Note: the PDK is modified. The flow below ran on ASAP7 with modified .lib files, in which the cells' delays, pin capacitances and power were randomly rescaled. The results are therefore not those of the original ASAP7. The other PDK files (.lef, .gds, wire RC) are unchanged.

### src/rtl/huffman_tree_param_pkg.sv
`default_nettype none
// ============================================================================
//  Module      : huffman_tree_param_pkg
//  Description : Shared FSM encodings, node-table layout and clog2 helper for
//                the Huffman tree builder.
//  Revision    : 1.0 - initial release
// ============================================================================
package huffman_tree_param_pkg;

    localparam logic [2:0] c_ST_IDLE  = 3'd0;
    localparam logic [2:0] c_ST_LOAD  = 3'd1;
    localparam logic [2:0] c_ST_SCAN  = 3'd2;
    localparam logic [2:0] c_ST_MERGE = 3'd3;
    localparam logic [2:0] c_ST_DONE  = 3'd4;

    // Leaves occupy slots [0, NUM_SYM); internal nodes follow from NUM_SYM.
    localparam int c_LEAF_BASE = 0;

    function automatic int internal_base(input int num_sym);
        return num_sym;
    endfunction

    function automatic int clog2(input int value);
        int r;
        int v;
        r = 0;
        v = value - 1;
        while (v > 0) begin
            r = r + 1;
            v = v >> 1;
        end
        return r;
    endfunction

endpackage : huffman_tree_param_pkg
`default_nettype wire

### src/rtl/huffman_tree_param_min2_scan.sv
`default_nettype none
// ============================================================================
//  Module      : huffman_tree_param_min2_scan
//  Description : Running two-minimum tracker; outputs include the current
//                input so the caller sees the result on the final slot cycle.
//  Revision    : 1.0 - initial release
// ============================================================================
module huffman_tree_param_min2_scan
    import huffman_tree_param_pkg::*;
#(
    parameter int IW = 5,
    parameter int WW = 13
)(
    input  logic          clk,
    input  logic          rst,
    input  logic          i_clear,
    input  logic          i_valid,
    input  logic [IW-1:0] i_idx,
    input  logic [WW-1:0] i_weight,
    output logic [IW-1:0] o_min1_idx,
    output logic [WW-1:0] o_min1_weight,
    output logic          o_min1_valid,
    output logic [IW-1:0] o_min2_idx,
    output logic [WW-1:0] o_min2_weight,
    output logic          o_min2_valid
);

    logic [IW-1:0] r_min1_idx,    r_min2_idx;
    logic [WW-1:0] r_min1_weight, r_min2_weight;
    logic          r_min1_valid,  r_min2_valid;

    logic [IW-1:0] w_min1_idx,    w_min2_idx;
    logic [WW-1:0] w_min1_weight, w_min2_weight;
    logic          w_min1_valid,  w_min2_valid;

    // Strict '<' with ascending slot order keeps ties on the lower slot.
    always_comb begin
        w_min1_idx    = r_min1_idx;
        w_min1_weight = r_min1_weight;
        w_min1_valid  = r_min1_valid;
        w_min2_idx    = r_min2_idx;
        w_min2_weight = r_min2_weight;
        w_min2_valid  = r_min2_valid;
        if (i_valid) begin
            if (!r_min1_valid || (i_weight < r_min1_weight)) begin
                w_min2_idx    = r_min1_idx;
                w_min2_weight = r_min1_weight;
                w_min2_valid  = r_min1_valid;
                w_min1_idx    = i_idx;
                w_min1_weight = i_weight;
                w_min1_valid  = 1'b1;
            end else if (!r_min2_valid || (i_weight < r_min2_weight)) begin
                w_min2_idx    = i_idx;
                w_min2_weight = i_weight;
                w_min2_valid  = 1'b1;
            end
        end
    end

    always_ff @(posedge clk) begin
        if (rst || i_clear) begin
            r_min1_idx    <= '0;
            r_min1_weight <= '0;
            r_min1_valid  <= 1'b0;
            r_min2_idx    <= '0;
            r_min2_weight <= '0;
            r_min2_valid  <= 1'b0;
        end else begin
            r_min1_idx    <= w_min1_idx;
            r_min1_weight <= w_min1_weight;
            r_min1_valid  <= w_min1_valid;
            r_min2_idx    <= w_min2_idx;
            r_min2_weight <= w_min2_weight;
            r_min2_valid  <= w_min2_valid;
        end
    end

    assign o_min1_idx    = w_min1_idx;
    assign o_min1_weight = w_min1_weight;
    assign o_min1_valid  = w_min1_valid;
    assign o_min2_idx    = w_min2_idx;
    assign o_min2_weight = w_min2_weight;
    assign o_min2_valid  = w_min2_valid;

endmodule : huffman_tree_param_min2_scan
`default_nettype wire

### src/rtl/huffman_tree_param.sv
`default_nettype none
// ============================================================================
//  Module      : huffman_tree_param
//  Description : Huffman tree builder by repeated two-minimum merges over a
//                (2*NUM_SYM-1)-slot node table. Define SKIP_ZERO_EN to drop
//                zero-count leaves from the tree.
//  Revision    : 1.0 - initial release
// ============================================================================
module huffman_tree_param
    import huffman_tree_param_pkg::*;
#(
    parameter int NUM_SYM = 10,
    parameter int CNT_W   = 9,
    parameter int IW      = clog2(2*NUM_SYM-1),
    parameter int WW      = CNT_W + clog2(NUM_SYM)
)(
    input  logic             Clk_in,
    input  logic             Rst,
    input  logic             Start_tree,
    input  logic             Sym_valid,
    output logic             Sym_ready,
    input  logic [CNT_W-1:0] Sym_cnt,
    output logic             Busy,
    output logic             Done,
    output logic             Err_empty,
    output logic [IW-1:0]    Node_cnt,
    output logic [IW-1:0]    Root,
    output logic [IW-1:0]    M1,
    output logic [IW-1:0]    M2,
    input  logic [IW-1:0]    Rd_addr,
    output logic [IW-1:0]    Rd_left,
    output logic [IW-1:0]    Rd_right,
    output logic [WW-1:0]    Rd_weight
);

    localparam int            c_SLOTS     = 2*NUM_SYM - 1;
    localparam logic [IW-1:0] c_LEAF0     = IW'(c_LEAF_BASE);
    localparam logic [IW-1:0] c_INT_BASE  = IW'(internal_base(NUM_SYM));
    localparam logic [IW-1:0] c_LAST_LEAF = IW'(NUM_SYM - 1);
    localparam logic [IW-1:0] c_LAST_SLOT = IW'(c_SLOTS - 1);
    localparam logic [IW-1:0] c_LAST_NODE = IW'(NUM_SYM - 2);

    logic [2:0]         r_state, w_state_nxt;
    logic [IW-1:0]      r_load_idx, r_scan_idx, r_node_cnt;
    logic [IW-1:0]      r_root, r_m1, r_m2;
    logic               r_err_empty;
    logic [c_SLOTS-1:0] r_active;
    logic [WW-1:0]      r_weight [c_SLOTS];
    logic [IW-1:0]      r_left   [c_SLOTS];
    logic [IW-1:0]      r_right  [c_SLOTS];

    logic               w_sym_ready, w_busy, w_done;
    logic               w_accept, w_leaf_active;
    logic               w_scan_valid, w_scan_clear, w_scan_last, w_two;
    logic [IW-1:0]      w_merge_slot, w_rd_slot;
    logic               w_rd_ok;
    logic [IW-1:0]      w_min1_idx, w_min2_idx;
    logic [WW-1:0]      w_min1_weight, w_min2_weight;
    logic               w_min1_valid, w_min2_valid;

`ifdef SKIP_ZERO_EN
    assign w_leaf_active = |Sym_cnt;
`else
    assign w_leaf_active = 1'b1;
`endif

    assign w_accept     = (r_state == c_ST_LOAD) && Sym_valid;
    assign w_scan_valid = (r_state == c_ST_SCAN) && r_active[r_scan_idx];
    assign w_scan_clear = (r_state != c_ST_SCAN);
    assign w_scan_last  = (r_scan_idx == c_LAST_SLOT);
    assign w_two        = w_min1_valid && w_min2_valid;
    assign w_merge_slot = c_INT_BASE + r_node_cnt;

    huffman_tree_param_min2_scan #(
        .IW (IW),
        .WW (WW)
    ) u_min2_scan (
        .clk           (Clk_in),
        .rst           (Rst),
        .i_clear       (w_scan_clear),
        .i_valid       (w_scan_valid),
        .i_idx         (r_scan_idx),
        .i_weight      (r_weight[r_scan_idx]),
        .o_min1_idx    (w_min1_idx),
        .o_min1_weight (w_min1_weight),
        .o_min1_valid  (w_min1_valid),
        .o_min2_idx    (w_min2_idx),
        .o_min2_weight (w_min2_weight),
        .o_min2_valid  (w_min2_valid)
    );

    always_ff @(posedge Clk_in) begin
        if (Rst) r_state <= c_ST_IDLE;
        else     r_state <= w_state_nxt;
    end

    always_comb begin
        w_state_nxt = r_state;
        w_sym_ready = 1'b0;
        w_busy      = 1'b1;
        w_done      = 1'b0;
        case (r_state)
            c_ST_IDLE: begin
                w_busy = 1'b0;
                if (Start_tree) w_state_nxt = c_ST_LOAD;
            end
            c_ST_LOAD: begin
                w_sym_ready = 1'b1;
                if (w_accept && (r_load_idx == c_LAST_LEAF)) w_state_nxt = c_ST_SCAN;
            end
            c_ST_SCAN: begin
                // Tracker outputs already include the last slot here.
                if (w_scan_last) w_state_nxt = w_two ? c_ST_MERGE : c_ST_DONE;
            end
            c_ST_MERGE: w_state_nxt = c_ST_SCAN;
            c_ST_DONE: begin
                w_done      = 1'b1;
                w_state_nxt = c_ST_IDLE;
            end
            default: begin
                w_busy      = 1'b0;
                w_state_nxt = c_ST_IDLE;
            end
        endcase
    end

    always_ff @(posedge Clk_in) begin
        if (Rst || ((r_state == c_ST_IDLE) && Start_tree)) begin
            r_load_idx  <= '0;
            r_scan_idx  <= '0;
            r_node_cnt  <= '0;
            r_root      <= '0;
            r_m1        <= '0;
            r_m2        <= '0;
            r_err_empty <= 1'b0;
            r_active    <= '0;
            for (int i = 0; i < c_SLOTS; i++) begin
                r_weight[i] <= '0;
                r_left[i]   <= '0;
                r_right[i]  <= '0;
            end
        end else begin
            case (r_state)
                c_ST_LOAD: begin
                    if (Sym_valid) begin
                        r_weight[c_LEAF0 + r_load_idx] <= WW'(Sym_cnt);
                        r_active[c_LEAF0 + r_load_idx] <= w_leaf_active;
                        r_load_idx                     <= r_load_idx + 1'b1;
                    end
                end
                c_ST_SCAN: begin
                    r_scan_idx <= w_scan_last ? '0 : r_scan_idx + 1'b1;
                    if (w_scan_last && !w_two) begin
                        r_root      <= w_min1_valid ? w_min1_idx : '0;
                        r_err_empty <= (r_node_cnt == '0);
                    end
                end
                c_ST_MERGE: begin
                    r_weight[w_merge_slot] <= w_min1_weight + w_min2_weight;
                    r_left[w_merge_slot]   <= w_min1_idx;
                    r_right[w_merge_slot]  <= w_min2_idx;
                    r_active[w_min1_idx]   <= 1'b0;
                    r_active[w_min2_idx]   <= 1'b0;
                    r_active[w_merge_slot] <= 1'b1;
                    r_m1                   <= w_min1_idx;
                    r_m2                   <= w_min2_idx;
                    r_node_cnt             <= r_node_cnt + 1'b1;
                end
                default: ;
            endcase
        end
    end

    assign w_rd_ok   = (Rd_addr <= c_LAST_NODE);
    assign w_rd_slot = c_INT_BASE + Rd_addr;
    assign Rd_left   = w_rd_ok ? r_left[w_rd_slot]   : '0;
    assign Rd_right  = w_rd_ok ? r_right[w_rd_slot]  : '0;
    assign Rd_weight = w_rd_ok ? r_weight[w_rd_slot] : '0;

    assign Sym_ready = w_sym_ready;
    assign Busy      = w_busy;
    assign Done      = w_done;
    assign Err_empty = r_err_empty;
    assign Node_cnt  = r_node_cnt;
    assign Root      = r_root;
    assign M1        = r_m1;
    assign M2        = r_m2;

endmodule : huffman_tree_param
`default_nettype wire

### config.mk
export PLATFORM = asap7
export DESIGN_NAME = huffman_tree_param
export DESIGN_NICKNAME = d
export VERILOG_FILES = /design/src/rtl/huffman_tree_param_pkg.sv /design/src/rtl/huffman_tree_param_min2_scan.sv /design/src/rtl/huffman_tree_param.sv
export SDC_FILE = /design/constraint.sdc
export NUM_CORES = 1
export LEC_CHECK = 0
export ABC_AREA = 1
export BUFFER_PORTS_ARGS = -buffer_cell BUFx2_ASAP7_75t_R
export CAP_MARGIN = 20
export CORE_MARGIN = 0.75
export CORE_UTILIZATION = 58
export CORNER = WC
export DETAILED_ROUTE_END_ITERATION = 16
export GPL_ROUTABILITY_DRIVEN = 0
export GPL_TIMING_DRIVEN = 1
export PLACE_DENSITY = 0.79
export SKIP_CTS_REPAIR_TIMING = 1
export SLEW_MARGIN = 40
export SYNTH_ARGS = -nofsm -noshare
export SYNTH_HDL_FRONTEND = slang
export SYNTH_SLANG_ARGS = --single-unit
export WC_NLDM_LIB_FILES = /design/modified/asap7sc7p5t_AO_RVT_SS_nldm_211120.lib /design/modified/asap7sc7p5t_INVBUF_RVT_SS_nldm_220122.lib /design/modified/asap7sc7p5t_OA_RVT_SS_nldm_211120.lib /design/modified/asap7sc7p5t_SIMPLE_RVT_SS_nldm_211120.lib /design/modified/asap7sc7p5t_SEQ_RVT_SS_nldm_220123.lib
### constraint.sdc
# times in ps, capacitances in fF
create_clock -name Clk_in -period 2710 [get_ports Clk_in]
set_input_delay 542 -clock Clk_in [delete_from_list [all_inputs] [get_ports Clk_in]]
set_output_delay 542 -clock Clk_in [all_outputs]
set_load 10 [all_outputs]
### asap7_excerpts/config.mk
# Some lines of asap7/config.mk
# The design's config.mk overrides what is set with ?=.
export DONT_USE_CELLS          = *x1p*_ASAP7* *xp*_ASAP7*
export DONT_USE_CELLS          += SDF* ICG*
export IO_PLACER_H             ?= M4
export IO_PLACER_V             ?= M5
export MIN_ROUTING_LAYER       ?= M2
export MIN_CLK_ROUTING_LAYER   ?= M4
export MAX_ROUTING_LAYER       ?= M7
### asap7_excerpts/tech.lef
# Some lines of asap7/lef/asap7_tech_1x_201209.lef
LAYER M1
  TYPE ROUTING ;
  DIRECTION VERTICAL ;
  PITCH 0.036 ;
  WIDTH 0.018 ;
END M1
LAYER M2
  TYPE ROUTING ;
  DIRECTION HORIZONTAL ;
  WIDTH 0.018 ;
  PITCH 0.045 0.036 ;
END M2
LAYER M3
  TYPE ROUTING ;
  DIRECTION VERTICAL ;
  PITCH 0.036 ;
  WIDTH 0.018 ;
END M3
LAYER M4
  TYPE ROUTING ;
  DIRECTION HORIZONTAL ;
  PITCH 0.048 ;
  WIDTH 0.024 ;
END M4
LAYER M5
  TYPE ROUTING ;
  DIRECTION VERTICAL ;
  PITCH 0.048 ;
  WIDTH 0.024 ;
END M5
LAYER M6
  TYPE ROUTING ;
  DIRECTION HORIZONTAL ;
  PITCH 0.064 ;
  WIDTH 0.032 ;
END M6
LAYER M7
  TYPE ROUTING ;
  DIRECTION VERTICAL ;
  PITCH 0.064 ;
  WIDTH 0.032 ;
  TYPE ROUTING ;
  DIRECTION VERTICAL ;
END M7
# Some lines of asap7/lef/asap7sc7p5t_28_R_1x_220121a.lef
SITE asap7sc7p5t
  CLASS CORE ;
  SIZE 0.054 BY 0.270 ;
END asap7sc7p5t
### asap7_excerpts/setRC.tcl
# Some lines of asap7/setRC.tcl
# kohm/um and fF/um, for estimates until the routed wires are extracted.
set_layer_rc -layer M2 -resistance 4.62311E-02 -capacitance 1.84542E-01
set_layer_rc -layer M3 -resistance 3.63251E-02 -capacitance 1.53955E-01
set_layer_rc -layer M4 -resistance 2.03083E-02 -capacitance 1.89434E-01
set_layer_rc -layer M5 -resistance 1.93005E-02 -capacitance 1.71593E-01
set_layer_rc -layer M6 -resistance 1.18619E-02 -capacitance 1.76146E-01
set_layer_rc -layer M7 -resistance 1.25311E-02 -capacitance 1.47030E-01
set_wire_rc -signal -resistance 3.23151E-02 -capacitance 1.73323E-01
set_wire_rc -clock -resistance 5.13971E-02 -capacitance 1.44549E-01
### asap7_excerpts/modified/cells.lib
/* Modified .lib (not the original ASAP7 values) */
/* Excerpt of the modified library that the flow read. Cells: for some kinds of gate, the type with
   the most instances after synthesis of the first run. Some cells of the worst setup path after
   layout of the first run are included. Some of that path's arcs have their delay table, with only
   the index points near the path's slews and loads. Where several tables fit an arc's edges, the
   slowest sets its delay; tables that set no delay on this path are left out. Further tables are
   examples, with their first few index points only. All files have the units and conditions of the
   first. Everything else is left out. */
/* /design/modified/asap7sc7p5t_AO_RVT_SS_nldm_211120.lib (modified) */
library (asap7sc7p5t_AO_RVT_SS_nldm_211120) {
  delay_model : table_lookup;
  capacitive_load_unit (1,ff);
  leakage_power_unit : "1pW";
  time_unit : "1ps";
  voltage_unit : "1V";
  input_threshold_pct_fall : 50;
  input_threshold_pct_rise : 50;
  nom_voltage : 0.63;
  output_threshold_pct_fall : 50;
  output_threshold_pct_rise : 50;
  slew_lower_threshold_pct_fall : 10;
  slew_lower_threshold_pct_rise : 10;
  slew_upper_threshold_pct_fall : 90;
  slew_upper_threshold_pct_rise : 90;
  lu_table_template (delay_template_7x7_x1) {
    variable_1 : input_net_transition;
    variable_2 : total_output_net_capacitance;
  }
  power_lut_template (power_template_7x7_x1) {
    variable_1 : input_transition_time;
    variable_2 : total_output_net_capacitance;
  }
  cell (AO21x1_ASAP7_75t_R) {
    area : 0.08748;
    leakage_power () {
      value : 1515.79;
    }
    pin (Y) {
      direction : output;
      function : "(A1 * A2) + (B)";
      internal_power () {
        related_pin : "B";
        when : "(!A1 * !A2)";
        rise_power (power_template_7x7_x1) {
          index_1 ("5, 10, 20");
          index_2 ("0.72, 1.44, 2.88");
          values ( \
            "0.0470634, 0.0486073, 0.0497872", \
            "0.0457001, 0.0473038, 0.0485952", \
            "0.0431936, 0.0446125, 0.0462192" \
          );
        }
      }
    }
    pin (A1) {
      direction : input;
      capacitance : 0.596827;
      rise_capacitance : 0.596827;
      fall_capacitance : 0.58819;
    }
    pin (A2) {
      direction : input;
      capacitance : 0.612772;
      rise_capacitance : 0.612496;
      fall_capacitance : 0.612772;
    }
    pin (B) {
      direction : input;
      capacitance : 0.613804;
      rise_capacitance : 0.609396;
      fall_capacitance : 0.613804;
    }
  }
  cell (AOI21x1_ASAP7_75t_R) {
    area : 0.11664;
    pin (Y) {
      direction : output;
      function : "(!A1 * !B) + (!A2 * !B)";
      timing () {
        related_pin : "A1";
        timing_sense : negative_unate;
        timing_type : combinational;
        cell_fall (delay_template_7x7_x1) {
          index_1 ("40, 80");
          index_2 ("1.44, 2.88");
          values ( \
            "31.437, 40.4275", \
            "41.7985, 53.9298" \
          );
        }
      }
    }
    pin (A1) {
      direction : input;
      capacitance : 1.19416;
      rise_capacitance : 1.18414;
      fall_capacitance : 1.19416;
    }
    pin (A2) {
      direction : input;
      capacitance : 1.02701;
      rise_capacitance : 1.02701;
      fall_capacitance : 1.0244;
    }
    pin (B) {
      direction : input;
      capacitance : 1.23697;
      rise_capacitance : 1.23697;
      fall_capacitance : 1.23452;
    }
  }
}
/* /design/modified/asap7sc7p5t_INVBUF_RVT_SS_nldm_220122.lib (modified) */
library (asap7sc7p5t_INVBUF_RVT_SS_nldm_211120) {
  lu_table_template (delay_template_7x7_x1) {
    variable_1 : input_net_transition;
    variable_2 : total_output_net_capacitance;
  }
  cell (BUFx10_ASAP7_75t_R) {
    area : 0.20412;
    pin (Y) {
      direction : output;
      function : "A";
      timing () {
        related_pin : "A";
        timing_sense : positive_unate;
        timing_type : combinational;
        cell_fall (delay_template_7x7_x1) {
          index_1 ("160, 320");
          index_2 ("11.52, 23.04");
          values ( \
            "75.6643, 83.1576", \
            "97.5476, 105.919" \
          );
        }
      }
    }
    pin (A) {
      direction : input;
      capacitance : 1.39321;
      rise_capacitance : 1.39321;
      fall_capacitance : 1.39294;
    }
  }
  cell (BUFx2_ASAP7_75t_R) {
    area : 0.0729;
    leakage_power () {
      value : 3036.3;
    }
    pin (Y) {
      direction : output;
      function : "A";
    }
    pin (A) {
      direction : input;
      capacitance : 0.62806;
      rise_capacitance : 0.62806;
      fall_capacitance : 0.627905;
    }
  }
  cell (INVx1_ASAP7_75t_R) {
    area : 0.04374;
    leakage_power () {
      value : 650.585;
    }
    pin (Y) {
      direction : output;
      function : "!A";
      timing () {
        related_pin : "A";
        timing_sense : negative_unate;
        timing_type : combinational;
        cell_fall (delay_template_7x7_x1) {
          index_1 ("40, 80, 160");
          index_2 ("0.72, 1.44, 2.88, 5.76, 11.52");
          values ( \
            "17.9629, 23.5335, 31.9242, 45.8725, 73.6283", \
            "24.2246, 32.2549, 44.0278, 61.344, 89.3587", \
            "32.7812, 43.8698, 60.0924, 84.6722, 119.795" \
          );
        }
      }
    }
    pin (A) {
      direction : input;
      capacitance : 0.821848;
      rise_capacitance : 0.821848;
      fall_capacitance : 0.820919;
    }
  }
}
/* /design/modified/asap7sc7p5t_OA_RVT_SS_nldm_211120.lib (modified) */
library (asap7sc7p5t_OA_RVT_SS_nldm_211120) {
  lu_table_template (delay_template_7x7_x1) {
    variable_1 : input_net_transition;
    variable_2 : total_output_net_capacitance;
  }
  cell (OA21x2_ASAP7_75t_R) {
    area : 0.10206;
    leakage_power () {
      value : 2320.98;
    }
    pin (Y) {
      direction : output;
      function : "(A1 * B) + (A2 * B)";
      timing () {
        related_pin : "A1";
        timing_sense : positive_unate;
        timing_type : combinational;
        cell_rise (delay_template_7x7_x1) {
          index_1 ("5, 10");
          index_2 ("1.44, 2.88");
          values ( \
            "44.0881, 52.5593", \
            "46.3235, 54.8064" \
          );
        }
      }
    }
    pin (A1) {
      direction : input;
      capacitance : 0.713077;
      rise_capacitance : 0.70658;
      fall_capacitance : 0.713077;
    }
    pin (A2) {
      direction : input;
      capacitance : 0.754664;
      rise_capacitance : 0.754664;
      fall_capacitance : 0.753582;
    }
    pin (B) {
      direction : input;
      capacitance : 0.738935;
      rise_capacitance : 0.738935;
      fall_capacitance : 0.73051;
    }
  }
}
/* /design/modified/asap7sc7p5t_SIMPLE_RVT_SS_nldm_211120.lib (modified) */
library (asap7sc7p5t_SIMPLE_RVT_SS_nldm_211120) {
  lu_table_template (delay_template_7x7_x1) {
    variable_1 : input_net_transition;
    variable_2 : total_output_net_capacitance;
  }
  power_lut_template (power_template_7x7_x1) {
    variable_1 : input_transition_time;
    variable_2 : total_output_net_capacitance;
  }
  cell (AND2x2_ASAP7_75t_R) {
    area : 0.08748;
    leakage_power () {
      value : 2393.97;
    }
    pin (Y) {
      direction : output;
      function : "(A * B)";
      timing () {
        related_pin : "A";
        timing_sense : positive_unate;
        timing_type : combinational;
        cell_rise (delay_template_7x7_x1) {
          index_1 ("5, 10, 20");
          index_2 ("1.44, 2.88, 5.76");
          values ( \
            "39.0976, 46.9371, 60.7448", \
            "41.0678, 48.9035, 62.7209", \
            "44.6873, 52.4985, 66.3116" \
          );
        }
      }
    }
    pin (A) {
      direction : input;
      capacitance : 0.626494;
      rise_capacitance : 0.626494;
      fall_capacitance : 0.612016;
    }
    pin (B) {
      direction : input;
      capacitance : 0.686543;
      rise_capacitance : 0.685843;
      fall_capacitance : 0.686543;
    }
  }
  cell (FAx1_ASAP7_75t_R) {
    area : 0.20412;
    leakage_power () {
      value : 3075.25;
    }
    pin (CON) {
      direction : output;
      function : "(!A * !B) + (!A * !CI) + (!B * !CI)";
      timing () {
        related_pin : "B";
        timing_sense : negative_unate;
        timing_type : combinational;
        when : "(!A * CI)";
        cell_rise (delay_template_7x7_x1) {
          index_1 ("40, 80, 160");
          index_2 ("0.72, 1.44");
          values ( \
            "57.7763, 71.1684", \
            "73.4714, 88.7975", \
            "94.2775, 114.654" \
          );
        }
      }
    }
    pin (SN) {
      direction : output;
      function : "(A * B * !CI) + (A * !B * CI) + (!A * B * CI) + (!A * !B * !CI)";
    }
    pin (A) {
      direction : input;
      capacitance : 1.66461;
      rise_capacitance : 1.66461;
      fall_capacitance : 1.66134;
    }
    pin (B) {
      direction : input;
      capacitance : 1.82137;
      rise_capacitance : 1.82036;
      fall_capacitance : 1.82137;
    }
    pin (CI) {
      direction : input;
      capacitance : 1.38214;
      rise_capacitance : 1.37758;
      fall_capacitance : 1.38214;
    }
  }
  cell (NAND2x1_ASAP7_75t_R) {
    area : 0.08748;
    leakage_power () {
      value : 836.318;
    }
    pin (Y) {
      direction : output;
      function : "(!A) + (!B)";
    }
    pin (A) {
      direction : input;
      capacitance : 0.906401;
      rise_capacitance : 0.906401;
      fall_capacitance : 0.874572;
    }
    pin (B) {
      direction : input;
      capacitance : 0.905955;
      rise_capacitance : 0.905865;
      fall_capacitance : 0.905955;
    }
  }
  cell (NAND2x2_ASAP7_75t_R) {
    area : 0.1458;
    pin (Y) {
      direction : output;
      function : "(!A) + (!B)";
      timing () {
        related_pin : "B";
        timing_sense : negative_unate;
        timing_type : combinational;
        cell_fall (delay_template_7x7_x1) {
          index_1 ("160, 320");
          index_2 ("2.88, 5.76, 11.52");
          values ( \
            "51.6799, 72.0723, 102.638", \
            "64.9806, 93.2795, 135.149" \
          );
        }
      }
    }
    pin (A) {
      direction : input;
      capacitance : 1.7554;
      rise_capacitance : 1.7554;
      fall_capacitance : 1.69572;
    }
    pin (B) {
      direction : input;
      capacitance : 1.87273;
      rise_capacitance : 1.87273;
      fall_capacitance : 1.87047;
    }
  }
  cell (NOR2x1_ASAP7_75t_R) {
    area : 0.08748;
    leakage_power () {
      value : 2299.3;
    }
    pin (Y) {
      direction : output;
      function : "(!A * !B)";
      timing () {
        related_pin : "A";
        timing_sense : negative_unate;
        timing_type : combinational;
        cell_rise (delay_template_7x7_x1) {
          index_1 ("5, 10");
          index_2 ("0.72, 1.44, 2.88");
          values ( \
            "16.3153, 21.7559, 32.5184", \
            "18.2249, 23.7058, 34.5125" \
          );
        }
      }
      internal_power () {
        related_pin : "B";
        rise_power (power_template_7x7_x1) {
          index_1 ("5, 10, 20");
          index_2 ("0.72, 1.44");
          values ( \
            "0.100275, 0.101735", \
            "0.0975867, 0.0993373", \
            "0.0954178, 0.0968419" \
          );
        }
      }
    }
    pin (A) {
      direction : input;
      capacitance : 1.25047;
      rise_capacitance : 1.21441;
      fall_capacitance : 1.25047;
    }
    pin (B) {
      direction : input;
      capacitance : 1.27102;
      rise_capacitance : 1.27102;
      fall_capacitance : 1.26873;
    }
  }
  cell (OR3x1_ASAP7_75t_R) {
    area : 0.08748;
    leakage_power () {
      value : 1754.54;
    }
    pin (Y) {
      direction : output;
      function : "(A) + (B) + (C)";
      timing () {
        related_pin : "A";
        timing_sense : positive_unate;
        timing_type : combinational;
        cell_rise (delay_template_7x7_x1) {
          index_1 ("5, 10");
          index_2 ("0.72, 1.44, 2.88");
          values ( \
            "17.5182, 21.9562, 30.4603", \
            "19.1064, 23.5662, 32.1104" \
          );
        }
      }
    }
    pin (A) {
      direction : input;
      capacitance : 0.774342;
      rise_capacitance : 0.774342;
      fall_capacitance : 0.773299;
    }
    pin (B) {
      direction : input;
      capacitance : 0.720373;
      rise_capacitance : 0.711076;
      fall_capacitance : 0.720373;
    }
    pin (C) {
      direction : input;
      capacitance : 0.721108;
      rise_capacitance : 0.708511;
      fall_capacitance : 0.721108;
    }
  }
  cell (XOR2x2_ASAP7_75t_R) {
    area : 0.16038;
    leakage_power () {
      value : 3785.26;
    }
    pin (Y) {
      direction : output;
      function : "(A * !B) + (!A * B)";
      timing () {
        related_pin : "A";
        timing_sense : negative_unate;
        timing_type : combinational;
        when : "B";
        cell_rise (delay_template_7x7_x1) {
          index_1 ("40, 80, 160");
          index_2 ("23.04, 46.08");
          values ( \
            "106.304, 166.157", \
            "113.556, 173.415", \
            "123.57, 183.458" \
          );
        }
      }
    }
    pin (A) {
      direction : input;
      capacitance : 1.10143;
      rise_capacitance : 1.01856;
      fall_capacitance : 1.10143;
    }
    pin (B) {
      direction : input;
      capacitance : 1.1715;
      rise_capacitance : 1.1715;
      fall_capacitance : 1.1611;
    }
  }
}
/* /design/modified/asap7sc7p5t_SEQ_RVT_SS_nldm_220123.lib (modified) */
library (asap7sc7p5t_SEQ_RVT_SS_nldm_220123) {
  lu_table_template (delay_template_7x7) {
    variable_1 : input_net_transition;
    variable_2 : total_output_net_capacitance;
  }
  power_lut_template (passive_power_template_7x1) {
    variable_1 : input_transition_time;
  }
  cell (DFFHQNx1_ASAP7_75t_R) {
    area : 0.2916;
    leakage_power () {
      value : 4155.68;
    }
    pin (QN) {
      direction : output;
      function : "IQN";
    }
    pin (CLK) {
      direction : input;
      capacitance : 0.585096;
      rise_capacitance : 0.585003;
      fall_capacitance : 0.585096;
      internal_power () {
        when : "(!D * !QN)";
        fall_power (passive_power_template_7x1) {
          index_1 ("5, 10");
          values ( \
            "0.38812, 0.386311" \
          );
        }
      }
    }
    pin (D) {
      direction : input;
      capacitance : 0.687391;
      rise_capacitance : 0.687391;
      fall_capacitance : 0.679441;
    }
    ff (IQN,IQNN) {
      clocked_on : "CLK";
      next_state : "!D";
    }
  }
  cell (DFFHQNx3_ASAP7_75t_R) {
    area : 0.32076;
    pin (QN) {
      direction : output;
      function : "IQN";
      timing () {
        related_pin : "CLK";
        timing_sense : non_unate;
        timing_type : rising_edge;
        cell_fall (delay_template_7x7) {
          index_1 ("10, 20, 40");
          index_2 ("23.04, 46.08, 92.16");
          values ( \
            "199.667, 251.483, 343.828", \
            "203.818, 255.695, 348.04", \
            "212.009, 263.887, 356.234" \
          );
        }
      }
    }
    pin (CLK) {
      direction : input;
      capacitance : 0.586191;
      rise_capacitance : 0.586191;
      fall_capacitance : 0.585377;
    }
    pin (D) {
      direction : input;
      capacitance : 0.687802;
      rise_capacitance : 0.687802;
      fall_capacitance : 0.679818;
    }
    ff (IQN,IQNN) {
      clocked_on : "CLK";
      next_state : "!D";
    }
  }
}
Results with the modified .lib:
# The excerpt's cells in the synthesized netlist of the first run
# synth_cells_by_type
lib_cell	n	area_um2
DFFHQNx1	832	242.611
AO21x1	736	64.385
INVx1	684	29.918
NOR2x1	619	54.150
AOI21x1	543	63.336
BUFx2	381	27.775
NAND2x1	378	33.067
OA21x2	314	32.047
OR3x1	304	26.594
AND2x2	239	20.908
XOR2x2	39	6.255
NAND2x2	21	3.062
FAx1	1	0.204
types not in the excerpt (27)	801	103.081
total	5892	707.392

# Slew, load and delay along the final worst setup path of the first run
# Extracted parasitics: loads include the wires, and delays are computed at the effective capacitance, not at the whole load.
# layout_path_start
kind	register -> register
launch_clock_arrival_ps	152.7
# layout_path_arcs
lib_cell	pins	edges	input_wire_delay_ps	input_slew_ps	output_load_fF	cell_delay_ps	out_arrival_ps
DFFHQNx3	CLK->QN	rise->fall	0.0	27.4	25.05	210.4	363.1
BUFx5	A->Y	fall->fall	1.3	154.6	49.62	101.3	465.7
BUFx10	A->Y	fall->fall	41.0	171.2	21.13	81.8	588.5
BUFx24	A->Y	fall->fall	2.4	41.4	52.23	55.8	646.7
BUFx3	A->Y	fall->fall	4.7	45.1	27.38	74.3	725.8
AOI21x1	A1->Y	fall->rise	9.4	104.3	0.98	38.2	773.4
NAND2x1	B->Y	rise->fall	0.1	57.2	0.98	29.5	803.0
NAND2x1	B->Y	fall->rise	0.1	32.7	1.20	33.6	836.6
AOI21x1	A2->Y	rise->fall	0.1	41.7	1.10	26.0	862.8
AOI21x1	A2->Y	fall->rise	0.1	61.5	1.35	38.5	901.3
NAND2x1	B->Y	rise->fall	0.2	71.3	2.75	50.2	951.7
NAND2x1	A->Y	fall->rise	0.4	59.3	5.80	91.3	1043.5
[10 not listed]	-	-	-	-	-	-	-
INVx1	A->Y	rise->fall	0.4	108.6	1.92	40.8	1609.5
FAx1	B->CON	fall->rise	0.1	45.4	0.99	65.0	1674.6
INVx1	A->Y	rise->fall	0.1	97.8	3.55	51.8	1726.5
NAND2x1	A->Y	fall->rise	0.3	59.2	1.33	50.0	1776.8
AOI21x1	A1->Y	rise->fall	0.2	53.8	2.42	41.7	1818.7
NAND2x1	B->Y	fall->rise	0.3	48.1	2.38	51.6	1870.5
AOI21x1	A1->Y	rise->fall	0.3	63.5	1.89	40.8	1911.6
XOR2x2	A->Y	fall->rise	0.4	45.6	24.85	107.6	2019.6
NAND2x2	B->Y	rise->fall	10.1	161.9	3.52	56.3	2086.0
BUFx4f	A->Y	fall->fall	0.2	70.7	8.24	51.0	2137.2
BUFx4f	A->Y	fall->fall	0.9	29.1	8.62	39.7	2177.8
AOI21x1	A2->Y	fall->rise	2.0	29.5	0.86	26.9	2206.7
# layout_capture
arrival_ps	2206.8
required_time_ps	2820.0
setup_slack_ps	613.2

Results with the modified .lib:
==> impl_metrics.env, run 1 <==
export IMPL_outcome="complete, no violations"
export IMPL_hold_viol_final=0
export IMPL_worstPathArrival_ps=2207
export IMPL_crit_slowest_cell="DFFHQNx3"
export IMPL_p_leak_nw=12180
export IMPL_ys_types=40
export IMPL_viasPerCell=8.596
export IMPL_period_needed_ps=2097
export IMPL_synth_seq_area_share=0.3430
export IMPL_dp_slack_ps=619.1
export IMPL_synth_area_leaders="DFFHQNx1 34%, AO21x1 9.1%, AOI21x1 9.0%"
export IMPL_setup_viol=0
export IMPL_port_buffers=64
export IMPL_synth_compound_area_frac=0.3303
export IMPL_synthTopCellsByCount="832 x DFFHQNx1, 736 x AO21x1, 684 x INVx1"
export IMPL_intPower_w=0.0003816
export IMPL_yosysWarnings=1
export IMPL_wl_per_cell_um=2.900
export IMPL_fp_dieH_um=36.42
export IMPL_path_delay_family="simple AND/OR/NAND/NOR gates"
export IMPL_netlist_area_um2=707.4
export IMPL_path_max_fanout=38
export IMPL_path_buf_inv=9
export IMPL_clock_path_buffers=3
export IMPL_synth_seq_cells=832
export IMPL_drv_cap=0
export IMPL_synth_top_area_cell="DFFHQNx1"
export IMPL_start_kind="flip-flop"
export IMPL_synth_fa_ha_area_frac=0.0004741
export IMPL_slowest_delay_ps=210
export IMPL_hold_path_depth=1
export IMPL_max_slew_margin_rel=0.3729
export IMPL_fin_crit_sh=0.7737
export IMPL_track_usage=0.1594
export IMPL_timing_fmax_mhz=476.9
export IMPL_reg2regPathDepth=33
export IMPL_comb_power_share=0.269
export IMPL_synth_comb_area_leader="compound AO/OA/AOI/OAI gates"
export IMPL_setup_tns_ps=0
export IMPL_cts_tree="built"
export IMPL_overflow=0
export IMPL_hp_class="reg -> reg"
export IMPL_final_cell_area_um2=741.8
export IMPL_skew_ps=22.77
export IMPL_start_util=0.5822
export IMPL_powerDensity_mw_per_mm2=874.1
export IMPL_clkSinkCount=832
export IMPL_drc=0
export IMPL_n_antenna_cell=0
export IMPL_cts_buffers=44
export IMPL_root_buffer="BUFx8"
export IMPL_drt_first_iter_violations=1278
export IMPL_clkSlewWorstSetupHoldPaths_ps=27
export IMPL_rsz0062_at_grt="false"
export IMPL_endpoint_kind="flip-flop"
export IMPL_ant_nets=0
export IMPL_synth_xor_area_frac=0.009522
export IMPL_worstMarginPinSlew_ps=200.7
export IMPL_crit_end="r_weight[22][12]$_DFFE_PP_"
export IMPL_cts_max_level=2
export IMPL_swShare=0.3926
export IMPL_slew_viol_final=0
export IMPL_crit_type="reg -> reg"
export IMPL_synthFlopType="DFFHQNx1"
export IMPL_coreArea_mm2=0.001215
export IMPL_ios=65
export IMPL_die_area_mm2=0.001327
export IMPL_total_power_w=0.0006483
export IMPL_synth_most_common_cell="DFFHQNx1"
export IMPL_grt_max_degree=88
export IMPL_firstDrtPassIters=4
export IMPL_routed_wl_mm=18.01
export IMPL_syn_inst=5892
export IMPL_grt_pass1_wl_mm=26.50
export IMPL_num_rows=129
export IMPL_setup_ws_ps=613.2
export IMPL_synth_top_area_frac=0.3430
export IMPL_cp_depth=33
export IMPL_synth_simple_area_share=0.2220
export IMPL_avgSynthCellArea_um2=0.1201
export IMPL_layout_drive_gt1_share=0.2212
export IMPL_ir_drop_mv=0.6104
export IMPL_first_global_vias=46516
export IMPL_p_clk_frac=0.307
export IMPL_required_ps=2820
export IMPL_synthArstFlopShare=0
export IMPL_vias=53384
export IMPL_syn_nets=5911
export IMPL_die_width_um=36.42
export IMPL_pwr_share_seq=0.425
export IMPL_dpl_hpwl_mm=12.53
export IMPL_ff2ff_setup_slack_ps=613
export IMPL_power_switching_w=0.0002546
export IMPL_r2r_end="r_weight[22][12]$_DFFE_PP_"
export IMPL_area_growth_syn_to_layout_pct=4.858
export IMPL_clk_latency_ps=157
export IMPL_dpl_instance_area_um2=714.0
export IMPL_fin_nets=5875
==> worst register-to-register path: cells and delay by family (launching register included) <==
kind / cells / stage delay (ps)
xor+xnor: 2 / 160
flops: 1 / 210
buf+inv: 9 / 616
compound gates: 9 / 359
fa+ha+maj: 1 / 65
simple gates: 12 / 643
==> placed cells by master, fill, tap and decap left out, drive strengths merged <==
master,instances
NOR2,620
BUF,429
NAND2,399
AO22,38
AOI221,11
OA21,314
MAJ,1
XNOR2,3
INV,702
AO221,21
OAI21,118
AND3,68
OR3,304
AO32,127
NOR3,5
AO21,736
CKINVDC,4
AND2,239
AOI21,543
OAI22,23
AOI211,8
OR4,40
OA211,51
DFFHQN,832
OR2,50
XOR2,39
OA22,46
FA,1
AND4,2
AO31,51
AOI22,39
NAND3,23
==> per-stage QoR <==
stage,utilization,hold slack [ps],instances
CTS,0.6018,105.9,6156
floorplan,-,103.1,5892
finish,0.6105,105.6,6210
global placement,0.5727,104.9,5948
global route,0.6105,108.6,6210
detailed placement,0.5877,105.8,6079
==> power groups by stage <==
stage / clock (W) / combinational, W / sequential (W)
3_3_place_gp: 0 / 0.000157 / 0.000284
3_5_place_dp: 0 / 0.000166 / 0.000284
4_1_cts: 0.000198 / 0.000166 / 0.000276
5_1_grt: 0.000206 / 0.000180 / 0.000276
6_report: 0.000199 / 0.000174 / 0.000275
2_1_floorplan: 0 / 0.000144 / 0.000282
==> layout make-up <==
cell class / count / area, um2
Sequential cell: 832 / 242.7
Tap cell: 323 / 9.419
Clock inverter: 17 / 2.333
Clock buffer: 60 / 14.86
Fill cell: 6040 / 473.3
Timing Repair Buffer: 369 / 43.55
Multi-Input combinational cell: 3920 / 397.8
Inverter: 689 / 31.08
==> sequential cells by signal, indices dropped and copies added (netlist names), 3 cells and up, named ones only <==
name and count:
r_weight 416, r_left 160, r_right 160, r_active 19, u_min2_scan.r_min1_weight 13, u_min2_scan.r_min2_weight 13
M1 5, M2 5, Node_cnt 5, Root 5, r_load_idx 5, r_scan_idx 5
u_min2_scan.r_min1_idx 5, u_min2_scan.r_min2_idx 5, r_state 3
==> worst min-delay path by stage <==
stage                                start                           to  slack (ps)
6_report       r_right[5][2]$_SDFFCE_PN0P_  r_right[5][2]$_SDFFCE_PN0P_         106
2_1_floorplan  r_left[15][4]$_SDFFCE_PN0P_  r_left[15][4]$_SDFFCE_PN0P_         103
5_1_grt        r_right[5][1]$_SDFFCE_PN0P_  r_right[5][1]$_SDFFCE_PN0P_         109
3_3_place_gp   r_right[5][0]$_SDFFCE_PN0P_  r_right[5][0]$_SDFFCE_PN0P_         105
3_5_place_dp   r_right[5][2]$_SDFFCE_PN0P_  r_right[5][2]$_SDFFCE_PN0P_         106
4_1_cts        r_right[5][2]$_SDFFCE_PN0P_  r_right[5][2]$_SDFFCE_PN0P_         106
==> cell families after synthesis <==
family / count (synthesis)
simple gates: 1750
xor+xnor: 42
flops: 832
compound gates: 2126
buf+inv: 1140
fa+ha+maj: 2
==> metal layers <==
layer  wire length [um]  GRT usage  up-vias
M2                 5780     0.3712    29021
M4                 2569    0.02556      329
M1                    -          -    19676
M5                  479    0.02851       11
M7                    0          0        -
M6                   24          0        0
M3                 9154     0.3447     4347
No activity file was read; power rests on OpenSTA's default activity.
==> run 2: changes to the inputs <==
- clock period: 2710 -> 2140 ps (I/O delays scaled with it)
Results with the modified .lib:
==> run 2 against run 1 <==
- routed wire length down 0.21%
- maximum frequency up 8.0%
- sequential power up 27%
- critical path depth unchanged
- core utilization up 0.061 points
- cell count down 0.14%
- worst hold slack worse by 0.40 ps
- first-iteration DRC count up 2.7%
- total power up 26%
- via count down 0.12%
==> impl_metrics.env, run 2 (synthesis gave the netlist of run 1 again) <==
export IMPL_area_growth_syn_to_layout_pct=4.963
export IMPL_grt_pass1_wl_mm=26.57
export IMPL_routed_wl_mm=17.97
export IMPL_max_slew_margin_rel=0.3885
export IMPL_outcome="complete, no violations"
export IMPL_powerDensity_mw_per_mm2=1101
export IMPL_period_needed_ps=1942
export IMPL_vias=53318
export IMPL_hold_viol_final=0
export IMPL_overflow=0
export IMPL_cts_tree="built"
export IMPL_track_usage=0.1596
export IMPL_port_buffers=64
export IMPL_ff2ff_setup_slack_ps=198
export IMPL_cts_buffers=44
export IMPL_slew_viol_final=0
export IMPL_ant_nets=0
export IMPL_cts_max_level=2
export IMPL_setup_ws_ps=198.2
export IMPL_worstPathArrival_ps=2057
export IMPL_layout_common_cells="827 x DFFHQNx1, 732 x AO21x1, 657 x INVx1"
export IMPL_top_regs="r_weight x416, r_left x160, r_right x160"
export IMPL_die_area_mm2=0.001327
export IMPL_endpoint_kind="flip-flop"
export IMPL_die_width_um=36.42
export IMPL_worstMarginPinSlew_ps=195.7
export IMPL_drc=0
export IMPL_setup_viol=0
export IMPL_firstDrtPassIters=4
export IMPL_grt_max_degree=86
export IMPL_slowest_delay_ps=187
export IMPL_fin_crit_sh=0.9074
export IMPL_fin_nets=5862
export IMPL_num_rows=129
export IMPL_drv_cap=0
export IMPL_final_common_cell="DFFHQNx1"
export IMPL_first_global_vias=46422
export IMPL_p_leak_nw=12310
export IMPL_viasPerCell=8.598
export IMPL_crit_type="reg -> reg"
export IMPL_ios=65
export IMPL_m4_length_mm=2.491
export IMPL_fp_dieH_um=36.42
export IMPL_wl_per_cell_um=2.898
export IMPL_crit_slowest_cell="DFFHQNx3"
export IMPL_dpl_hpwl_mm=12.45
export IMPL_ir_drop_mv=0.6516
export IMPL_clk_latency_ps=153
export IMPL_skew_ps=21.23
export IMPL_post_route_util=0.6111
export IMPL_dp_slack_ps=228.3
export IMPL_hp_class="reg -> reg"
export IMPL_setup_tns_ps=0
export IMPL_start_kind="flip-flop"
export IMPL_layout_drive_gt1_share=0.2203
export IMPL_start_util=0.5822
export IMPL_hold_slack_ps=105.2
export IMPL_fin_cells=6201
export IMPL_drt_first_iter_violations=1312
export IMPL_wl_m2_mm=5.819
export IMPL_clock_path_buffers=3
export IMPL_m3_length_mm=9.182
export IMPL_largest_reg_flops=416
export IMPL_timing_fmax_mhz=515.0
export IMPL_rsz0062_at_grt="false"
export IMPL_n_antenna_cell=0
export IMPL_path_max_fanout=38
export IMPL_dp_cells=6070
export IMPL_required_ps=2256
export IMPL_coreArea_mm2=0.001215
export IMPL_clkSlewWorstSetupHoldPaths_ps=34
export IMPL_root_buffer="BUFx8"
export IMPL_clkSinkCount=832
export IMPL_top_register="r_weight"
run 2: cell count changes in the layout (fill, tap and decap cells not counted), sizes merged:
| cell | previous run | this run |
|---|---|---|
| BUF | 429 | 417 |
| INV | 702 | 706 |
| CKINVDC | 4 | 3 |
run 2: worst paths after layout:
| kind | end | cells after the start | from |
|---|---|---|---|
| worst max-delay path | r_weight[25][12]$_DFFE_PP_ | 33 | flip-flop |
| worst min-delay path | r_right[5][1]$_SDFFCE_PN0P_ | 1 | r_right[5][1]$_SDFFCE_PN0P_ |
| worst max register to register | r_weight[25][12]$_DFFE_PP_ | 33 | flip-flop |
| worst min register to register | r_right[5][1]$_SDFFCE_PN0P_ | 1 | r_right[5][1]$_SDFFCE_PN0P_ |
run 2: layout make-up:
| type | count | area (um2) |
|---|---|---|
| Fill cell | 6044 | 472.5 |
| Multi-Input combinational cell | 3920 | 397.8 |
| Sequential cell | 832 | 242.7 |
| Timing Repair Buffer | 356 | 44.19 |
| Inverter | 689 | 31.36 |
| Clock buffer | 61 | 15.02 |
| Tap cell | 323 | 9.419 |
| Clock inverter | 20 | 1.968 |
run 2: critical path, delay by kind of cell, from the launching register on:
kind | cells | cell delay (ps)
compound gates | 7 | 266
xor+xnor | 1 | 106
fa+ha+maj | 1 | 65
buf+inv | 10 | 511
flops | 1 | 187
simple gates | 14 | 707
run 2: stage by stage:
stage               total power (W)  cell area, um2
floorplan                 0.0005368           707.4
finish                    0.0008172           742.5
CTS                       0.0008080           733.1
global placement          0.0005550           695.5
detailed placement        0.0005683           716.1
global route              0.0008338           742.5
run 2: metal layers:
metal  global-route usage  up-vias  part of all wire
M1                      -    19654                 -
M2                 0.3686    29068              0.32
M3                 0.3444     4222              0.51
M4                0.02973      368              0.14
M5                0.02826        6             0.026
M6                      0        0           0.00039
M7                      0        -                 0
run 2: power by group:
group,switching (W),internal (W),leakage [nW]
combinational,0.000150,0.0000593,8740
clock,0.000157,0.0000941,532
sequential,0.0000145,0.000330,3040
total,0.000321,0.000483,12300
==> run 3: changes to the inputs <==
- PLACE_DENSITY: 0.79 -> 0.77
- SYNTH_HIERARCHICAL: not set -> 1
- SYNTH_MINIMUM_KEEP_SIZE: not set -> 0
Results with the modified .lib:
==> run 3 against run 2 <==
- synthesized area up 2.4%
- worst hold slack worse by 3.7 ps
- register-to-register slack worse by 72 ps
- sequential power down 3%
- clock skew up 2.2 ps
- highest routed layer is now M7
- first-iteration DRC count down 8.5%
- die area up 2.3%
- critical endpoint is now r_weight[9][8]$_SDFFCE_PN0P_
- maximum frequency down 3.6%
- combinational power down 29%
- critical path depth unchanged
- setup slack worse by 72 ps
==> impl_metrics.env, run 3 <==
export IMPL_path_delay_family="buffers and inverters"
export IMPL_layout_drive_gt1_share=0.1823
export IMPL_hold_slack_ps=101.5
export IMPL_crit_type="reg -> reg"
export IMPL_layout_common_cells="904 x NAND2x1, 868 x AO21x1, 827 x DFFHQNx1"
export IMPL_fp_dieH_um=36.84
export IMPL_synth_xor_area_frac=0.009518
export IMPL_synth_seq_cells=832
export IMPL_drv_cap=0
export IMPL_cts_tree="built"
export IMPL_timing_fmax_mhz=496.5
export IMPL_path_max_fanout=78
export IMPL_endpoint_kind="flip-flop"
export IMPL_syn_inst=6197
export IMPL_top_regs="r_weight x416, r_left x160, r_right x160"
export IMPL_required_ps=2251
export IMPL_final_common_cell="NAND2x1"
export IMPL_crit_slowest_cell="DFFHQNx3"
export IMPL_total_power_w=0.0007556
export IMPL_synth_simple_area_share=0.2463
export IMPL_p_leak_nw=11650
export IMPL_clock_path_buffers=3
export IMPL_min_to="r_weight[23][5]$_DFFE_PP_"
export IMPL_synth_compound_area_frac=0.3095
export IMPL_synthTopCellsByCount="904 x NAND2x1, 869 x AO21x1, 832 x DFFHQNx1"
export IMPL_routed_wl_mm=18.94
export IMPL_powerDensity_mw_per_mm2=1001
export IMPL_outcome="complete, no violations"
export IMPL_coreArea_mm2=0.001240
export IMPL_worstMarginPinSlew_ps=241.5
export IMPL_overflow=0
export IMPL_start_util=0.5845
export IMPL_largest_reg_flops=416
export IMPL_fin_nets=6115
export IMPL_synth_most_common_cell="NAND2x1"
export IMPL_ant_nets=0
export IMPL_yosysWarnings=33
export IMPL_drt_first_iter_violations=1201
export IMPL_grt_max_degree=92
export IMPL_cts_buffers=46
export IMPL_top_register="r_weight"
export IMPL_firstDrtPassIters=7
export IMPL_synth_seq_area_share=0.3348
export IMPL_start_kind="flip-flop"
export IMPL_worstPathArrival_ps=2126
export IMPL_r2r_end="r_weight[9][8]$_SDFFCE_PN0P_"
export IMPL_fin_crit_sh=0.9412
export IMPL_viasPerCell=8.554
export IMPL_synth_area_leaders="DFFHQNx1 33%, NAND2x1 11%, AO21x1 10%"
export IMPL_netlist_area_um2=724.6
export IMPL_clk_latency_ps=159
export IMPL_n_antenna_cell=0
export IMPL_synth_top_area_frac=0.3348
export IMPL_ir_drop_mv=0.7669
export IMPL_wl_per_cell_um=2.932
export IMPL_period_needed_ps=2014
export IMPL_vias=55259
export IMPL_hp_class="reg -> reg"
export IMPL_clkSinkCount=832
export IMPL_synth_fa_ha_area_frac=0.001006
export IMPL_dpl_hpwl_mm=12.66
export IMPL_skew_ps=23.39
export IMPL_path_buf_inv=9
export IMPL_hold_path_depth=1
export IMPL_setup_viol=0
export IMPL_rsz0062_at_grt="false"
export IMPL_clkSlewWorstSetupHoldPaths_ps=27
export IMPL_root_buffer="BUFx8"
export IMPL_syn_nets=6216
export IMPL_synthFlopType="DFFHQNx1"
export IMPL_die_area_mm2=0.001357
export IMPL_holdCritStartpoint="r_weight[23][5]$_DFFE_PP_"
export IMPL_ff2ff_setup_slack_ps=126
export IMPL_port_buffers=64
export IMPL_slowest_delay_ps=142
export IMPL_synthArstFlopShare=0
export IMPL_track_usage=0.1631
export IMPL_num_rows=130
export IMPL_setup_tns_ps=0
export IMPL_cp_common_cell="NAND2x1"
export IMPL_synth_top_area_cell="DFFHQNx1"
export IMPL_ios=65
export IMPL_ys_types=42
export IMPL_cts_max_level=2
export IMPL_area_growth_syn_to_layout_pct=4.141
export IMPL_slew_viol_final=0
export IMPL_reg2regPathDepth=33
export IMPL_hold_viol_final=0
export IMPL_grt_pass1_wl_mm=27.81
export IMPL_avgSynthCellArea_um2=0.1169
export IMPL_die_width_um=36.84
export IMPL_synth_comb_area_leader="compound AO/OA/AOI/OAI gates"
export IMPL_max_slew_margin_rel=0.2452
export IMPL_drc=0
export IMPL_first_global_vias=48005
==> run 3: cell count changes in the layout (fill, tap and decap cells not counted), moves of 109 or more <==
cell     previous run  this run
OR3x1             304       424
NAND2x1           378       904
AND2x2            239        52
AOI21x1           543       434
AO21x1            732       868
NOR2x1            619       248
OAI21x1           118       288
==> run 3: final cells by class <==
type                    count  area, um2
repair buffers            355      40.85
flip-flops and latches    832      242.7
well taps                 326      9.506
inverters                 725      32.81
multi-input cells        4136      410.4
fillers                  6533      485.0
clock inverters            32      3.470
clock buffers              54      14.78
==> run 3: how the worst max path moves through the flow <==
stage,startpoint,end,cells after the start
after floorplan,flip-flop,r_weight[24][8]$_DFFE_PP_,35
after global placement,flip-flop,r_weight[4][8]$_SDFFCE_PN0P_,32
after detailed placement,flip-flop,r_weight[9][8]$_SDFFCE_PN0P_,33
after CTS,flip-flop,r_weight[9][8]$_SDFFCE_PN0P_,33
after global routing,flip-flop,r_weight[26][8]$_DFFE_PP_,33
final,flip-flop,r_weight[9][8]$_SDFFCE_PN0P_,33
==> run 3: cells by family (layout without fill, tap and decap cells) <==
logic type / after synthesis / count (layout)
AO/OA/AOI/OAI: 2160 / 2160
buffers and inverters: 1229 / 1166
AND/OR/NAND/NOR: 1928 / 1928
adder cells (fa/ha/maj): 5 / 5
XOR/XNOR: 43 / 43
flip-flops: 832 / 832
==> run 3: report_power, final <==
group          internal (W)  switching [W]  leakage (nW)  total [W]
sequential         0.000324     0.00000999          3000   0.000337
combinational     0.0000391       0.000108          8100   0.000155
clock             0.0000961       0.000167           551   0.000263
==> run 3: through the flow <==
step,std cells,setup WS (ps),utilization,area [um2]
6_report,6460,125.8,0.6087,754.6
3_3_place_gp,6242,163.6,0.5761,714.1
4_1_cts,6429,174.9,0.6037,748.3
3_5_place_dp,6343,193.1,0.5889,730.0
2_1_floorplan,6197,476.3,-,724.6
5_1_grt,6460,70.22,0.6087,754.6
==> run 3: per-layer routing <==
metal  vias to the layer above  track usage  routed length (um)
M1                       20285            -                   -
M5                           2      0.03042                 518
M7                           -    0.0005305                   6
M2                       30027       0.3765                6103
M4                         395      0.02825                2641
M6                           2    0.0001377                   1
M3                        4548       0.3536                9671
